## src/rtl/vdcmul_pipe.sv

```systemverilog
// rtl/vdcmul_pipe.sv - three-stage quadrant-split multiplier with valid/ready and tag; VDCMUL_SIGNED_EN adds sgn
module vdcmul_pipe #(
    parameter int WIDTH = 32,
    parameter int TAG_W = 4
) (
    input  logic               clk,
    input  logic               rst,
    input  logic               in_valid,
    output logic               in_ready,
    input  logic [WIDTH-1:0]   x,
    input  logic [WIDTH-1:0]   y,
    input  logic [TAG_W-1:0]   in_tag,
`ifdef VDCMUL_SIGNED_EN
    input  logic               sgn,
`endif
    output logic               out_valid,
    input  logic               out_ready,
    output logic [2*WIDTH-1:0] prod,
    output logic [TAG_W-1:0]   out_tag,
    output logic               busy
);
    localparam int H  = WIDTH / 2;
    localparam int PW = 2 * H;
    localparam int MW = PW + 2;
    localparam int OW = 2 * WIDTH;

    logic             w_adv;
    logic [WIDTH-1:0] w_xm;
    logic [WIDTH-1:0] w_ym;
    logic             w_neg;
    logic [H-1:0]     w_xl;
    logic [H-1:0]     w_xh;
    logic [H-1:0]     w_yl;
    logic [H-1:0]     w_yh;
    logic [PW-1:0]    w_pp1;
    logic [PW-1:0]    w_pp2;
    logic [PW-1:0]    w_pp3;
    logic [PW-1:0]    w_pp4;
    logic [MW-1:0]    w_mid;
    logic [PW-1:0]    w_top;
    logic [OW-1:0]    w_mag;
    logic [OW-1:0]    w_res;

    logic             r1_valid;
    logic [TAG_W-1:0] r1_tag;
    logic             r1_neg;
    logic [PW-1:0]    r1_pp1;
    logic [PW-1:0]    r1_pp2;
    logic [PW-1:0]    r1_pp3;
    logic [PW-1:0]    r1_pp4;

    logic             r2_valid;
    logic [TAG_W-1:0] r2_tag;
    logic             r2_neg;
    logic [MW-1:0]    r2_mid;
    logic [H-1:0]     r2_lo;
    logic [PW-1:0]    r2_pp4;

    logic             r3_valid;
    logic [OW-1:0]    r3_prod;
    logic [TAG_W-1:0] r3_tag;

    assign w_adv    = !r3_valid || out_ready;
    assign in_ready = w_adv;

`ifdef VDCMUL_SIGNED_EN
    logic w_xneg;
    logic w_yneg;
    // The most negative operand negates to itself, which is its correct unsigned magnitude.
    assign w_xneg = sgn & x[WIDTH-1];
    assign w_yneg = sgn & y[WIDTH-1];
    assign w_xm   = w_xneg ? (~x + WIDTH'(1)) : x;
    assign w_ym   = w_yneg ? (~y + WIDTH'(1)) : y;
    assign w_neg  = w_xneg ^ w_yneg;
`else
    assign w_xm  = x;
    assign w_ym  = y;
    assign w_neg = 1'b0;
`endif

    assign w_xl  = w_xm[H-1:0];
    assign w_xh  = w_xm[WIDTH-1:H];
    assign w_yl  = w_ym[H-1:0];
    assign w_yh  = w_ym[WIDTH-1:H];

    assign w_pp1 = PW'(w_xl) * PW'(w_yl);
    assign w_pp2 = PW'(w_xl) * PW'(w_yh);
    assign w_pp3 = PW'(w_xh) * PW'(w_yl);
    assign w_pp4 = PW'(w_xh) * PW'(w_yh);

    assign w_mid = MW'(r1_pp2) + MW'(r1_pp3) + MW'(r1_pp1[PW-1:H]);

    // Final carry into the top quadrant cannot overflow: the full product fits in 2*WIDTH bits.
    assign w_top = r2_pp4 + PW'(r2_mid[MW-1:H]);
    assign w_mag = {w_top, r2_mid[H-1:0], r2_lo};
    assign w_res = r2_neg ? (~w_mag + OW'(1)) : w_mag;

    always_ff @(posedge clk or posedge rst) begin
        if (rst) begin
            r1_valid <= 1'b0;
            r1_tag   <= '0;
            r1_neg   <= 1'b0;
            r1_pp1   <= '0;
            r1_pp2   <= '0;
            r1_pp3   <= '0;
            r1_pp4   <= '0;
            r2_valid <= 1'b0;
            r2_tag   <= '0;
            r2_neg   <= 1'b0;
            r2_mid   <= '0;
            r2_lo    <= '0;
            r2_pp4   <= '0;
            r3_valid <= 1'b0;
            r3_prod  <= '0;
            r3_tag   <= '0;
        end else if (w_adv) begin
            r1_valid <= in_valid;
            r1_tag   <= in_tag;
            r1_neg   <= w_neg;
            r1_pp1   <= w_pp1;
            r1_pp2   <= w_pp2;
            r1_pp3   <= w_pp3;
            r1_pp4   <= w_pp4;
            r2_valid <= r1_valid;
            r2_tag   <= r1_tag;
            r2_neg   <= r1_neg;
            r2_mid   <= w_mid;
            r2_lo    <= r1_pp1[H-1:0];
            r2_pp4   <= r1_pp4;
            r3_valid <= r2_valid;
            r3_prod  <= w_res;
            r3_tag   <= r2_tag;
        end
    end

    assign out_valid = r3_valid;
    assign prod      = r3_prod;
    assign out_tag   = r3_tag;
    assign busy      = r1_valid | r2_valid | r3_valid;

endmodule

```

## config.mk

```make
export PLATFORM = ihp-sg13g2
export DESIGN_NAME = vdcmul_pipe
export DESIGN_NICKNAME = d
export VERILOG_FILES = /design/src/rtl/vdcmul_pipe.sv
export SDC_FILE = /design/constraint.sdc
export NUM_CORES = 2
export LEC_CHECK = 0
export ABC_AREA = 1
export BUFFER_PORTS_ARGS = -buffer_cell sg13g2_buf_2
export CORE_ASPECT_RATIO = 0.75
export CORE_UTILIZATION = 40
export CTS_CLUSTER_DIAMETER = 60
export DETAILED_ROUTE_END_ITERATION = 6
export GPL_ROUTABILITY_DRIVEN = 0
export PLACE_DENSITY_LB_ADDON = 0.25
export SKIP_LAST_GASP = 1
export SLEW_MARGIN = 0
export SYNTH_ARGS = -nofsm -noshare
export SYNTH_HDL_FRONTEND = slang
export SYNTH_SLANG_ARGS = --single-unit
```

## constraint.sdc

```tcl
create_clock -name clk -period 7 [get_ports clk]
set_input_delay 2.1 -clock clk [delete_from_list [all_inputs] [get_ports clk]]
set_output_delay 2.1 -clock clk [all_outputs]
set_load 0.01 [all_outputs]
```

Word level (Yosys, flattened, before mapping)
Index checks and enable logic that the tools add are counted.
{"block": "classes", "n_addsub": 3, "mul": 4, "n_div": 0, "magnitude_cmp": 0, "eq_ne": 0, "n_shift": 0, "mux": 0, "bitwise": 2, "n_reduce_logical": 2}
{"operator": "multiplier 16 x 16 -> 32 bit", "count": 4}
{"operator": "adder 33 x 16 -> 34 bit", "count": 1}
{"operator": "adder 32 x 32 -> 33 bit", "count": 1}
{"operator": "adder 32 x 18 -> 32 bit", "count": 1}
{"operator": "bitwise OR 1 bit", "count": 2}
{"operator": "logical NOT 1 bit", "count": 1}
{"operator": "logical OR 1 bit", "count": 1}
{"block": "word_totals", "register_bits": 289, "latch_bits": 0, "ram_bits": 0, "rom_bits": 0, "input_bits": 72, "out_inout_bits": 71, "wordCells": 25, "mem_count": 0}

Logic depth before layout (Yosys ltp)
{"block": "depth", "ltp_word": 2, "ltp_mapped": 54, "mapped_depth_nobuf": 50}

Worst setup path before layout
Ideal clock, no wire load.
{"block": "synth_path", "path_kind": "input to register", "startpoint": "input x[18]", "endpoint": "register r1_pp3[30]", "setup_time_ns": 0.119, "arrival_time_ns": 5.216, "t_required_ns": 6.881, "path_slack_ns": 1.664, "stages": 37, "path_buffers": 4, "path_cell_list": "buf_8 > buf_16 > buf_16 > buf_16 > nand2_1 > xor2_1 > xnor2_1 > xor2_1 > xor2_1 > xnor2_1 > xor2_1 > xor2_1 > xor2_1 > xor2_1 > xnor2_1 > xor2_1 > xor2_1 > nand2b_1 > nand2_2 > nor2_1 > nand2_2 > nand2_2 > nand2_2 > nand2_2 > nand3_1 > nand2_2 > nand3_1 > nand2_2 > nand3_1 > nand2_2 > nand2_2 > nand2_2 > nand2_2 > nand2_2 > nand2_2 > nand3_1 > nand2_1"}
{"block": "synth_between", "elab_chain_cells": 1}
{"element": "start, declared", "line_no": "10", "text": "input logic [WIDTH-1:0] x,"}
{"element": "multiplier 16 x 16 -> 32 bit", "line_no": "88", "text": "assign w_pp3 = PW'(w_xh) * PW'(w_yl);"}
{"element": "end signal, assigned", "line_no": "122", "text": "r1_pp3 <= w_pp3;"}
{"element": "end, declared", "line_no": "49", "text": "logic [PW-1:0] r1_pp3;"}
Every way passes these cells.
A chain may end at the register's enable or synchronous reset.

Worst setup path in the final report
{"block": "layout_path", "startpoint": "input x[1]", "endpoint": "register r1_pp1[31]"}
{"block": "layout_between", "elab_chain_cells": 1}
{"element": "multiplier 16 x 16 -> 32 bit", "line_no": "86", "text": "assign w_pp1 = PW'(w_xl) * PW'(w_yl);"}
{"element": "end signal, assigned", "line_no": "120", "text": "r1_pp1 <= w_pp1;"}
{"element": "end, declared", "line_no": "47", "text": "logic [PW-1:0] r1_pp1;"}
Every way passes these cells.

==> insert_results.sql <==
INSERT INTO impl_metrics (metric_group, metric, value, unit) VALUES
('die', 'floorplan.rows', '111', ''),
('critical_path', 'cp_data_arrival_time', '6.32', 'ns'),
('critical_path', 'max_stage_delay', '0.23', 'ns'),
('worst_hold_path', 'hold_class', 'register to register', ''),
('global_route', 'grt_usage', '9.70', '%'),
('sta', 'timing.slew.headroom', '80.4', '%'),
('critical_path', 'critPathSlowestCell', 'sg13g2_buf_1', ''),
('critical_path', 'cp-start-kind', 'input pin', ''),
('synth', 'synth.yosys.warnings', '1', ''),
('critical_path', 'rr_worst_depth', '37', ''),
('final_layout', 'synthToLayoutAreaGrowth', '0.777', '%'),
('critical_path', 'worst_setup_path_end_kind', 'register', ''),
('critical_path', 'critPathTopFamily', 'simple AND/OR/NAND/NOR gates', ''),
('synth', 'synth_ff_type', 'sg13g2_dfrbpq_1', ''),
('sta', 'timing.hold.ws', '0.286', 'ns'),
('synth', 'synth.avg_cell_area', '11.2', 'um2'),
('die', 'tap_cells', '0', ''),
('placed_design', 'dp_worst_setup_slack', '0.667', 'ns'),
('detailed_routing', 'detail_route.wl_per_cell', '24.0', 'um'),
('clocking', 'cts_num_sinks', '289', ''),
('die', 'die_area', '0.274', 'mm2'),
('detailed_routing', 'drt_iter0_drc', '2037', ''),
('global_route', 'grt.overflow.total', '0', ''),
('detailed_routing', 'antenna_violation_net_count_after_detailed_routing', '0', ''),
('flow_run', 'max_cap_viol_count', '0', ''),
('synth', 'seq_area_frac_synth', '14.9', '%'),
('synth', 'synthesis.nets', '8590', ''),
('detailed_routing', 'routed_wl', '210000', 'um'),
('clocking', 'cts_hold_buf', '0', ''),
('status', 'outcome', 'complete, no violations', ''),
('detailed_routing', 'avgViaCountPerCell', '5.65', ''),
('detailed_routing', 'vias', '49409', ''),
('clocking', 'cts_tree', 'built', ''),
('synth', 'syn_area', '0.0953', 'mm2'),
('detailed_routing', 'drc', '0', ''),
('sta', 'final.setup_skew', '0.0376', 'ns'),
('worst_hold_path', 'whs_path_depth', '2', ''),
('global_route', 'number_of_antenna_violations_at_the_first_check_in_global_routing', '2', ''),
('critical_path', 'r2r_end', 'r2_mid[31]', ''),
('die', 'die_w', '598', 'um'),
('clocking', 'cts-buffers-inserted', '57', ''),
('detailed_routing', 'dr.pass1.iters', '4', ''),
('final_layout', 'layout_cell_share_with_drive_strength_beyond_1', '6.58', '%'),
('global_route', 'grt_max_degree', '9', ''),
('sta', 'finalWorstSetupSlack', '0.839', 'ns'),
('sta', 'drv_fanout', '0', ''),
('sta', 'rsz0062_at_grt', 'false', ''),
('sta', 'maxSlewViolCount', '0', ''),
('clocking', 'cts.repair_timing.setup_buffer_count', '0', ''),
('synth', 'yosys-top-cells-count', 'sg13g2_nand2_1 (1769), sg13g2_xnor2_1 (916), sg13g2_inv_1 (908), sg13g2_xor2_1 (851), sg13g2_nor2_1 (800)', ''),
('sta', 'timing_worst_slew_pin_value', '0.492', 'ns'),
('final_layout', 'postLayoutCoreUtil', '40.6', '%'),
('synth', 'yosysTopAreaCell', 'sg13g2_dfrbpq_1', ''),
('global_route', 'first_global_vias', '50509', ''),
('final_layout', 'finalNetCount', '8789', ''),
('clocking', 'clk_path_buf_depth', '3', ''),
('synth', 'synth_seq_cells', '289', ''),
('global_route', 'grt_pass1_wl', '322000', 'um'),
('critical_path', 'cp_data_required_time', '7.16', 'ns'),
('critical_path', 'path_common_cell', 'sg13g2_nand2_2', ''),
('synth', 'number_of_distinct_library_cells_after_synthesis', '35', ''),
('die', 'fp.coreArea', '0.236', 'mm2'),
('placed_design', 'place.detailed.hpwl', '183000', 'um'),
('critical_path', 'worstPathMaxFanout', '8', ''),
('sta', 'setup-violations-final', '0', ''),
('worst_hold_path', 'min-delay-start', 'r2_tag[2]', ''),
('synth', 'yosysMostFrequentCell', 'sg13g2_nand2_1', ''),
('clocking', 'insertion_delay', '0.32', 'ns'),
('synth', 'synth.area.top_cells', 'sg13g2_dfrbpq_1 (15%), sg13g2_xnor2_1 (14%), sg13g2_nand2_1 (13%), sg13g2_xor2_1 (13%), sg13g2_a21oi_1 (6.4%)', ''),
('sta', 'finalWorstPathRequiredPeriod', '6.16', 'ns'),
('clocking', 'post_cts_resize_count', '0', '');
[how the worst max path moves through the flow]
stage           from    endpoint  slack [ns]
2_1_floorplan  x[18]  r1_pp3[30]        1.66
3_3_place_gp   x[22]  r1_pp3[24]        0.75
3_5_place_dp   x[22]  r1_pp3[24]        0.67
4_1_cts         x[1]  r1_pp1[31]        1.04
5_1_grt        x[22]  r1_pp3[24]        0.52
6_report        x[1]  r1_pp1[31]        0.84
[sequential cells by signal, indices dropped and copies added, names as in the netlist]
signal     cells
r2_valid       1
r1_valid       1
r1_tag         4
out_tag        4
out_valid      1
r1_pp4        32
r1_pp1        32
prod          64
r2_mid        34
r2_pp4        32
r2_tag         4
r2_lo         16
r1_pp2        32
r1_pp3        32
[worst reg2reg max path, delay by kind of cell, from the launching register on]
| family | cells | stage delay, ns |
|---|---|---|
| AO/OA/AOI/OAI | 7 | 0.88 |
| flip-flops | 1 | 0.21 |
| XOR/XNOR | 4 | 0.69 |
| AND/OR/NAND/NOR | 26 | 2.05 |
[through the flow]
step | cell area, um2 | instances
6_report | 96000 | 8743
3_3_place_gp | 92900 | 8658
3_5_place_dp | 92900 | 8658
4_1_cts | 96000 | 8742
2_1_floorplan | 95300 | 8518
5_1_grt | 96000 | 8742
[placed cells by master (no fill, tap or decap), drive strengths merged, types with 20 or more instances in the layout]
master and n:
nand3b 29, nand2b 300, nor2b 256, mux2 54, buf 632, or2 22
a21o 124, o21ai 254, and2 164, xnor2 916, a21oi 681, nand3 282
xor2 851, nor2 820, a22oi 57, inv 948, nor3 20, nand2 2017
dfrbpq 289
[per-layer routing]
layer	track usage [%]	vias to the layer above	routed length, um
Metal5	0	-	107
Metal3	19.3	632	112000
Metal1	-	26669	-
Metal4	0.0558	16	3640
Metal2	19.3	22092	93500
[logic make-up after synthesis]
group                     share of synthesized area [%]
and+or+nand+nor                                    33.4
muxes                                              1.03
AOI/OAI and AO/OA                                  11.3
buffers and inverters                              12.4
xor gates and xnor gates                           26.9
DFF                                                14.9
[final cells by class]
class / count / area [um2]
Sequential cell: 289 / 14200
Inverter: 930 / 5110
Clock buffer: 66 / 2930
Clock inverter: 18 / 131
Antenna cell: 1 / 5.44
Multi-Input combinational cell: 6873 / 69200
Timing Repair Buffer: 566 / 4430
Fill cell: 15636 / 140000
Power is left out: the tool's default activity adds up to more than one toggle a clock period on the data nets, which glitch-free logic cannot reach.
